<file path="config.mk">
export PLATFORM = asap7
export DESIGN_NAME = fifo_rd_drain
export DESIGN_NICKNAME = d
export VERILOG_FILES = /design/src/rtl/fifo_rd_drain.sv
export SDC_FILE = /design/constraint.sdc
export NUM_CORES = 1
export LEC_CHECK = 0
export ABC_AREA = 0
export BUFFER_PORTS_ARGS = -buffer_cell BUFx4_ASAP7_75t_R
export CAP_MARGIN = 20
export CORE_AREA = 1 1 9.2 9.4
export CORNER = BC
export DETAILED_ROUTE_END_ITERATION = 12
export DIE_AREA = 0 0 10.2 10.4
export PLACE_DENSITY = 0.69
export SKIP_CTS_REPAIR_TIMING = 1
export SYNTH_ARGS = -nofsm -noshare
export SYNTH_HDL_FRONTEND = slang
export SYNTH_SLANG_ARGS = --single-unit
</file>
<file path="constraint.sdc">
# times in ps, capacitances in fF
create_clock -name rd_clk -period 482 [get_ports rd_clk]
set_clock_uncertainty 15 [all_clocks]
set_input_delay 96.4 -clock rd_clk [delete_from_list [all_inputs] [get_ports rd_clk]]
set_output_delay 96.4 -clock rd_clk [all_outputs]
set_load 10 [all_outputs]
</file>
<file path="src/rtl/fifo_rd_drain.sv">
`timescale 1ns / 1ps
// fifo_rd_drain: read-side consumer of the dual-clock FIFO, rd_clk domain only.
//
// Pops words from the FIFO and presents them on a valid/ready stream. A 2-entry
// output buffer hides the FIFO's 1-cycle read latency so a word can be delivered
// every cycle. Also keeps a delivered-word counter and a sticky underflow flag.
//
// Optional feature: define FIFO_RD_CNT_SAT_EN to make rd_count saturate at
// 2^CNT_W-1 instead of wrapping.
//
// Ports:
//   rd_clk        read-domain clock (posedge)
//   res           async active-low reset
//   empty         FIFO empty flag
//   underflow     FIFO underflow flag
//   rdata         FIFO read data, valid the cycle after rd_en
//   rd_en         FIFO pop request (combinational)
//   enable        1 = fetch from FIFO, 0 = stop fetching and drain
//   m_valid       output word valid
//   m_data        output word
//   m_ready       downstream ready
//   rd_count      words delivered downstream
//   err_underflow sticky underflow error
//   clr_err       clears err_underflow (set wins)
//   idle          1 while in the idle state
module fifo_rd_drain #(
    parameter int unsigned WIDTH = 8,
    parameter int unsigned CNT_W = 16
) (
    input  logic             rd_clk,
    input  logic             res,
    input  logic             empty,
    input  logic             underflow,
    input  logic [WIDTH-1:0] rdata,
    output logic             rd_en,
    input  logic             enable,
    output logic             m_valid,
    output logic [WIDTH-1:0] m_data,
    input  logic             m_ready,
    output logic [CNT_W-1:0] rd_count,
    output logic             err_underflow,
    input  logic             clr_err,
    output logic             idle
);

    typedef enum logic [1:0] {StIdle, StRun, StDrain} state_e;

    state_e           state_q;
    logic [1:0]       occ_q, occ_d;
    logic             inflight_q;
    logic [WIDTH-1:0] buf0_q, buf0_d;  // head
    logic [WIDTH-1:0] buf1_q, buf1_d;  // tail when occ_q == 2
    logic [CNT_W-1:0] cnt_d;
    logic             pop;
    logic [1:0]       level;

    assign pop = m_valid && m_ready;

    // Entries that will be held after this cycle's capture and pop. pop implies
    // occ_q >= 1, so this never goes negative, and it never exceeds 2.
    assign level = occ_q + {1'b0, inflight_q} - {1'b0, pop};

    assign rd_en = (state_q == StRun) && enable && !empty && (level < 2'd2);

    always_comb begin
        buf0_d = buf0_q;
        buf1_d = buf1_q;
        occ_d  = occ_q;
        case ({inflight_q, pop})
            2'b01: begin
                buf0_d = buf1_q;
                occ_d  = occ_q - 2'd1;
            end
            2'b10: begin
                if (occ_q == 2'd0) begin
                    buf0_d = rdata;
                end else begin
                    buf1_d = rdata;
                end
                occ_d = occ_q + 2'd1;
            end
            2'b11: begin
                // Head leaves while the new word joins the tail.
                if (occ_q == 2'd1) begin
                    buf0_d = rdata;
                end else begin
                    buf0_d = buf1_q;
                    buf1_d = rdata;
                end
            end
            default: ;
        endcase
    end

    always_comb begin
        cnt_d = rd_count;
`ifdef FIFO_RD_CNT_SAT_EN
        if (pop && (rd_count != {CNT_W{1'b1}})) begin
            cnt_d = rd_count + CNT_W'(1);
        end
`else
        if (pop) begin
            cnt_d = rd_count + CNT_W'(1);
        end
`endif
    end

    always_ff @(posedge rd_clk or negedge res) begin
        if (!res) begin
            occ_q         <= 2'd0;
            inflight_q    <= 1'b0;
            buf0_q        <= '0;
            buf1_q        <= '0;
            m_valid       <= 1'b0;
            m_data        <= '0;
            rd_count      <= '0;
            err_underflow <= 1'b0;
        end else begin
            occ_q      <= occ_d;
            inflight_q <= rd_en;
            buf0_q     <= buf0_d;
            buf1_q     <= buf1_d;
            m_valid    <= (occ_d != 2'd0);
            m_data     <= buf0_d;
            rd_count   <= cnt_d;
            if (underflow) begin
                err_underflow <= 1'b1;
            end else if (clr_err) begin
                err_underflow <= 1'b0;
            end
        end
    end

    // Control FSM; idle is registered alongside the state it reflects.
    always_ff @(posedge rd_clk or negedge res) begin
        if (!res) begin
            state_q <= StIdle;
            idle    <= 1'b1;
        end else begin
            case (state_q)
                StIdle: begin
                    if (enable) begin
                        state_q <= StRun;
                        idle    <= 1'b0;
                    end
                end
                StRun: begin
                    if (!enable) begin
                        state_q <= StDrain;
                    end
                end
                StDrain: begin
                    // rd_en is low here, so nothing new is in flight next cycle;
                    // leave once the buffer is empty after this cycle's pop.
                    if (enable) begin
                        state_q <= StRun;
                    end else if (occ_d == 2'd0) begin
                        state_q <= StIdle;
                        idle    <= 1'b1;
                    end
                end
                default: begin
                    state_q <= StIdle;
                    idle    <= 1'b1;
                end
            endcase
        end
    end

endmodule

</file>
==> results of run 1 <==
## power breakdown
| group | internal (mW) | switching, mW |
|---|---|---|
| Clock | 0.0318 | 0.0407 |
| Combinational | 0.139 | 0.201 |
| Sequential | 0.192 | 0.0494 |
| Total | 0.363 | 0.291 |
## routing by layer
layer,up-vias,GRT usage [%]
M1,756,-
M2,1026,13.73
M7,-,0
M6,0,0
M3,95,10.63
M5,0,2.548
M4,23,2.398
## registers in the layout, summed over array words and instances, names as in the netlist
signal / flops
buf1_q: 8
err_underflow: 1
m_valid: 1
idle: 1
inflight_q: 1
buf0_q: 8
rd_count: 16
occ_q: 2
state_q: 2
## per-stage QoR
stage                     util, %  setup slack [ps]  power [mW]  instances
final                       56.64             114.9      0.6539        340
after global routing        56.64             106.1      0.6746        340
after CTS                   56.64             113.8      0.6582        340
after detailed placement    55.52             155.0      0.5881        332
after global placement      55.52             156.8      0.5851        332
after floorplan                 -             184.7      0.5120        238
## cell families (layout without fill, tap and decap cells)
logic type | after synthesis | after routing
and+or+nand+nor | 49 | 49
DFF | 40 | 40
AOI/OAI and AO/OA | 41 | 41
other | 1 | 40
buffers and inverters | 52 | 94
xor gates and xnor gates | 16 | 16
## final timing paths
path	from	endpoint	slack (ps)	depth (start not counted)
max in group asynchronous	res	idle	360	1
hold / removal	buf1_q[0]	buf1_q[0]	23	1
setup / recovery	inflight_q	rd_en	115	6
hold reg to reg	buf1_q[0]	buf1_q[0]	23	1
min in group asynchronous	res	rd_count[15]	50	1
setup reg to reg	rd_count[0]	rd_count[15]	248	5
## worst max-delay path, stage by stage, from the launching register on
cell and delay (ps):
DFFASRHQNx1 96, AND2x2 33, INVx1 6, OA22x2 16, XNOR2x2 26, NOR2x1 10
BUFx4 26
## cells in the mapped netlist (all sizes together) (6+ instances only)
cell       count
OR3           26
BUF            8
OAI21         11
DFFASRHQN     40
AOI21          9
OA211         11
XNOR2         16
AND2           6
INV           44
## layout make-up
type	count	area, um2
fillers	389	28.64
clock buffers	7	0.6707
inverters	44	1.939
clock inverters	1	0.07290
tie cells	40	1.750
multi-input cells	106	11.78
well taps	60	1.750
repair buffers	42	4.287
flip-flops and latches	40	15.16
==> flow_summary.toml, run 1 <==
[sta]
rsz0062_at_grt = "false"
finalSetupTns_ps = 0
setup_violations = 0
hold_viol_final = 0
slew_viol_final = 0
slew_headroom_pct = 59.70
worst-slew-pin-transition_ps = 129.0
fmax_mhz = 2724
period_needed_ps = 367.1
holdWs_ps = 22.57
fin_crit_sh_pct = 76.16

[clock_network]
cts_sinks = 40
cts_tree = "built"
clockBufferDepth = 2
cts_made_buffers = 5
clock_latency_ps = 39
path_clk_slew_ps = 27
cts-root-buf = "BUFx2"
htreeDepth = 2

[routing]
wl_per_cell_um = 1.391
dr.first_iter.drc_count = 45
antenna_left = 0
dr_total_vias = 1900
wl_m2_um = 188
routed.top_layer = "M5"
wl_um = 473
vias_per_cell = 5.588
routed-wl-m3_um = 220
dr_wl_m4_um = 41
drc = 0
drt_first_pass_iters = 3

[global_route]
grt_remaining_overflow = 0
grt_usage_pct = 5.892
grt_pass1_vias = 1853
grt_max_degree = 41
grt_pass1_wl_um = 806

[pwr]
irDropWorstVdd_mv = 3.417
p_leak_nw = 18.03
power.density_nw_per_um2 = 17480

[setup_path]
critPathKind = "flip-flop to primary output"
required_ps = 371
cp-start-kind = "flip-flop"
arrival_ps = 256
cp_max_fo = 25
end_kind = "primary output"

[logic_synthesis]
syn-cell-area_um2 = 29.51
ys_warn_count = 1
yosysTopAreaCell = "DFFASRHQNx1"
ys_types = 24
synth_top_area_share_pct = 51.38
synthAdderAreaFrac_pct = 0
synthCells = 199
ys_seq_area_share_pct = 51.38
synth-async-reset-ratio_pct = 100.0
synthSimpleGateAreaFrac_pct = 15.37
avgSynthCellArea_um2 = 0.1483
synth_seq_cells = 40
synthFlopType = "DFFASRHQNx1"
synth_xor_area_share_pct = 8.844
synth_compound_area_share_pct = 15.71
netlist_top_cells_area = "DFFASRHQNx1 51%, XNOR2x2 7.1%, OR3x1 6.5%"
synth_comb_area_leader = "compound AO/OA/AOI/OAI gates"

[place]
place_hpwl_um = 364.6
gp_congestion = 0.4994
port_buffers = 42
dpl_cell_area_um2 = 36.67

[die]
die_y_um = 10.40
std_cell_rows = 30
die_x_um = 10.20
die_area_um2 = 106.1
coreArea_um2 = 66.05
initial_utilization_pct = 44.68
num_io_pins = 43

[cells_and_area]
antennaDiodeCount = 0
design_area_um2 = 37.41
mostFrequentLayoutCell = "INVx1"
drive_above_1_share_pct = 32.50
fin_nets = 294
final_cell_mix = "43 x INVx1, 42 x BUFx4, 40 x DFFASRHQNx1, 40 x TIEHIx1, 22 x OR3x1"
area_growth_pct = 26.78

[status]
outcome = "finished, final reports clean"

[flow_run]
maxCapViolations = 0

[min_path]
worstHoldPathType = "flip-flop to flip-flop"
Note: power is estimated with default switching activity, not from simulation.
==> inputs of run 2 (changes only) <==
- ABC_AREA: 0 -> 1
- CORE_AREA: 1 1 9.2 9.4 -> 1 1 9.7 9.9
- DIE_AREA: 0 0 10.2 10.4 -> 0 0 10.7 10.9
- PLACE_DENSITY: 0.69 -> 0.68
- clock period: 482 -> 370 ps (I/O delays scaled with it)
==> flow_summary.toml, run 2 <==
[min_path]
worstHoldPathType = "flip-flop to flip-flop"

[clock_network]
cts_made_buffers = 5
cts_tree = "built"
cts-root-buf = "BUFx2"
cts_sinks = 40
path_clk_slew_ps = 27
clock_latency_ps = 39
htreeDepth = 2
clockBufferDepth = 2

[status]
outcome = "finished, final reports clean"

[die]
die_area_um2 = 116.6
die_x_um = 10.70
initial_utilization_pct = 43.69
die_y_um = 10.90
num_io_pins = 43
std_cell_rows = 32
coreArea_um2 = 74.65

[cells_and_area]
antennaDiodeCount = 0
fin_nets = 316
finalNonFillerCells = 366
reg_top3 = "rd_count x16, buf0_q x8, buf1_q x8"
mostFrequentLayoutCell = "BUFx4"
final_cell_mix = "42 x BUFx4, 40 x DFFASRHQNx1, 40 x TIEHIx1"
area_growth_pct = 25.80
fin_util_pct = 54.96
drive_above_1_share_pct = 30.79
largest_reg_flops = 16
regMostFlops = "rd_count"

[routing]
dr.first_iter.drc_count = 55
drt_first_pass_iters = 2
wl_um = 499
antenna_left = 0
drc = 0
vias_per_cell = 5.571
wl_per_cell_um = 1.363
dr_total_vias = 2039

[pwr]
power.density_nw_per_um2 = 22490
p_leak_nw = 20.65
irDropWorstVdd_mv = 4.126

[logic_synthesis]
avgSynthCellArea_um2 = 0.1503
ys_warn_count = 1
synth_seq_cells = 40
ys_seq_area_share_pct = 46.49
synth_top_area_share_pct = 46.49
yosysTopAreaCell = "DFFASRHQNx1"
netlist_top_cells_area = "DFFASRHQNx1 46%, NOR2x1 5.9%, XOR2x2 5.9%"
ys_types = 28
yosysMostFrequentCell = "DFFASRHQNx1"
synth-async-reset-ratio_pct = 100.0
synthCells = 217
synth_common_cells = "40 x DFFASRHQNx1, 38 x INVx1, 22 x NOR2x1"
syn-cell-area_um2 = 32.62
synthFlopType = "DFFASRHQNx1"

[global_route]
grt_pass1_vias = 1965
grt_remaining_overflow = 0
grt_max_degree = 41
grt_pass1_wl_um = 855
grt_usage_pct = 5.691

[setup_path]
path_buf_inv = 1
required_ps = 281
cp-start-kind = "flip-flop"
cp_top_family = "simple AND/OR/NAND/NOR gates"
cp_max_fo = 9
crit_chain = "NOR2x2, NAND2x2, XNOR2x2, NOR2x2, OA21x2, BUFx4"
max_stage_delay_ps = 58
critPathKind = "flip-flop to primary output"
arrival_ps = 233
cp_slowest_cell = "DFFASRHQNx1"
end_kind = "primary output"
crit_top_cell = "NOR2x2"

[sta]
setup_violations = 0
rsz0062_at_grt = "false"
slew_viol_final = 0
slew_headroom_pct = 66.04
hold_viol_final = 0
fmax_mhz = 3109
fin_crit_sh_pct = 86.93
period_needed_ps = 321.6
worst-slew-pin-transition_ps = 108.7
finalSetupTns_ps = 0

[flow_run]
maxCapViolations = 0

[place]
port_buffers = 42
place_hpwl_um = 383
place_inst = 358
gp_congestion = 0.5234
==> run 2: cell type report <==
class | instances | area, um2
inverter | 42 | 1.939
clock buffer | 8 | 1.006
multi-input combinational | 130 | 15.02
fill | 410 | 33.62
tie | 40 | 1.750
timing repair buffer | 42 | 4.287
sequential | 40 | 15.16
tap | 64 | 1.866
==> run 2: power by group <==
group | leakage [nW] | switching, mW | internal [mW] | total [mW]
Clock | 0.826 | 0.0531 | 0.0669 | 0.120
Sequential | 4.72 | 0.0607 | 0.243 | 0.303
Combinational | 15.1 | 0.302 | 0.197 | 0.499
Total | 20.6 | 0.416 | 0.507 | 0.923
==> run 2: cells by family after synthesis <==
| logic type | after synthesis | synth area share [%] |
|---|---|---|
| AO/OA/AOI/OAI | 46 | 15.33 |
| XOR/XNOR | 17 | 8.538 |
| buffers and inverters | 46 | 7.331 |
| flip-flops | 40 | 46.49 |
| other | 1 | 0.1341 |
| AND/OR/NAND/NOR | 67 | 22.17 |
==> run 2: final timing paths <==
| path | start | cells after the start | end | slack (ps) |
|---|---|---|---|---|
| setup / recovery | m_valid | 6 | rd_en | 48 |
| hold / removal | buf0_q[5] | 1 | buf0_q[5] | 24 |
| setup reg to reg | m_valid | 5 | buf1_q[5] | 136 |
| hold reg to reg | buf0_q[5] | 1 | buf0_q[5] | 24 |
| max in group asynchronous | res | 1 | idle | 269 |
| min in group asynchronous | res | 1 | rd_count[13] | 27 |
==> run 2: metrics by stage <==
step	power [mW]	hold WS [ps]	setup WS, ps	area [um2]
2_1_floorplan	0.7086	21.80	95.76	34.32
3_3_place_gp	0.8087	23.35	55.75	40.02
3_5_place_dp	0.8110	23.88	54.30	40.02
4_1_cts	0.9290	24.50	45.71	41.03
5_1_grt	0.9527	25.47	40.00	41.03
6_report	0.9226	24.34	48.36	41.03
==> run 2: worst register-to-register path: stages (launching register included) <==
cell and delay (ps):
DFFASRHQNx1 58, NOR2x2 31, AO21x1 26, AO21x1 51, NAND2x1 23, OA21x2 18
==> run 2: routing by layer <==
metal	wire [um]	GRT usage (%)	vias to the layer above
M3	238	10.64	76
M4	30	2.197	34
M5	30	2.583	0
M6	0	0	0
M1	-	-	788
M7	0	0	-
M2	199	12.66	1141
==> inputs of run 3 (changes only) <==
- ABC_AREA: 1 -> 0
- CORE_AREA: 1 1 9.7 9.9 -> 1.5 1.5 9.7 9.9
- DIE_AREA: 0 0 10.7 10.9 -> 0 0 11.2 11.4
- PLACE_DENSITY: 0.68 -> 0.69
==> flow_summary.toml, run 3 (synthesis gave the netlist of run 1 again) <==
[sta]
fin_crit_sh_pct = 82.79
worst-slew-pin-transition_ps = 88.27
rsz0062_at_grt = "false"
fmax_mhz = 3264
setup_violations = 0
slew_headroom_pct = 72.41
hold_viol_final = 0
period_needed_ps = 306.3
slew_viol_final = 0
finalSetupTns_ps = 0

[min_path]
hold_depth = 1
worstHoldPathType = "flip-flop to flip-flop"

[place]
gp_congestion = 0.5062
place_hpwl_um = 391.2
dpl_cell_area_um2 = 36.76
port_buffers = 42

[clock_network]
cts_made_buffers = 5
cts-root-buf = "BUFx2"
clock_latency_ps = 38
path_clk_slew_ps = 25
cts_sinks = 40
cts_tree = "built"
htreeDepth = 2
clockBufferDepth = 2

[global_route]
grt_usage_pct = 5.000
grt_pass1_vias = 1830
grt_max_degree = 41
grt_pass1_wl_um = 845
grt_remaining_overflow = 0

[setup_path]
cp_max_fo = 25
end_kind = "primary output"
reg2reg_depth = 5
required_ps = 281
critPathKind = "flip-flop to primary output"
arrival_ps = 217
cp-start-kind = "flip-flop"

[routing]
wl_um = 501
vias_per_cell = 5.668
wl_per_cell_um = 1.474
antenna_left = 0
drt_first_pass_iters = 2
dr.first_iter.drc_count = 79
dr_total_vias = 1927
drc = 0

[cells_and_area]
antennaDiodeCount = 0
mostFrequentLayoutCell = "INVx1"
largest_reg_flops = 16
reg_top3 = "rd_count x16, buf0_q x8, buf1_q x8"
design_area_um2 = 37.47
nFillCells = 377
regMostFlops = "rd_count"
fin_nets = 295
drive_above_1_share_pct = 32.50
final_cell_mix = "43 x INVx1, 42 x BUFx4, 40 x DFFASRHQNx1, 40 x TIEHIx1, 22 x OR3x1"
area_growth_pct = 26.98

[pwr]
power.density_nw_per_um2 = 22740
p_leak_nw = 18.16
irDropWorstVdd_mv = 4.064

[die]
coreArea_um2 = 66.05
die_y_um = 11.40
initial_utilization_pct = 44.68
std_cell_rows = 30
die_x_um = 11.20
num_io_pins = 43
die_area_um2 = 127.7

[flow_run]
maxCapViolations = 0

[status]
outcome = "finished, final reports clean"
-- run 3: cell count changes in the layout (fill, tap and decap cells not counted), sizes merged, moves of 4 or more --
cell   previous run  this run
OR3               0        26
NAND2            26         3
NOR2             27         4
XOR2             16         0
XNOR2             1        16
AO21             15         4
OA211             0        11
OAI22             8         0
OA21             11         4
OAI21             6        11
NOR3              4         0
-- run 3: where the power goes --
group,leakage (nW),internal (mW),total [mW],switching [mW]
combinational,12.9,0.181,0.448,0.266
sequential,4.74,0.250,0.311,0.0611
clock,0.522,0.0426,0.0928,0.0503
-- run 3: area by class of cell --
type	count	area, um2	share of cell area, %
clock buffer	7	0.7144	1.907
inverter	44	1.939	5.175
multi-input combinational	106	11.78	31.44
sequential	40	15.16	40.47
tap	60	1.750	4.669
tie	40	1.750	4.669
timing repair buffer	43	4.374	11.67
-- run 3: path summary, 6_finish.rpt --
kind	startpoint	endpoint	slack, ps
max in group asynchronous	res	idle	263
min in group asynchronous	res	rd_count[15]	26
hold reg to reg	buf1_q[7]	buf1_q[7]	23
setup / recovery	inflight_q	rd_en	64
setup reg to reg	rd_count[0]	rd_count[15]	139
hold / removal	buf1_q[7]	buf1_q[7]	23
-- run 3: metal layers --
metal	vias up	track usage (%)	routed length, um
M5	0	1.831	22
M6	0	0	0
M1	757	-	-
M3	88	9.742	245
M7	-	0	0
M4	25	2.146	36
M2	1057	10.78	196
-- run 3: per-stage QoR --
| step | hold WS, ps | util (%) | instances | power (mW) | setup WS [ps] |
|---|---|---|---|---|---|
| after floorplan | 21.15 | - | 238 | 0.6670 | 107.7 |
| after global placement | 22.07 | 55.65 | 333 | 0.7639 | 89.06 |
| after detailed placement | 22.41 | 55.65 | 333 | 0.7684 | 88.29 |
| after CTS | 22.90 | 56.73 | 340 | 0.8586 | 61.16 |
| after global routing | 23.24 | 56.73 | 340 | 0.8800 | 54.61 |
| final | 22.91 | 56.73 | 340 | 0.8519 | 63.66 |
-- run 3: critical path, cell delays in order, from the launching register on --
cell and delay [ps]:
DFFASRHQNx1 42, BUFx3 27, AND2x2 23, INVx1 6, OA22x2 16, XNOR2x2 26, NOR2x1 10, BUFx4 26
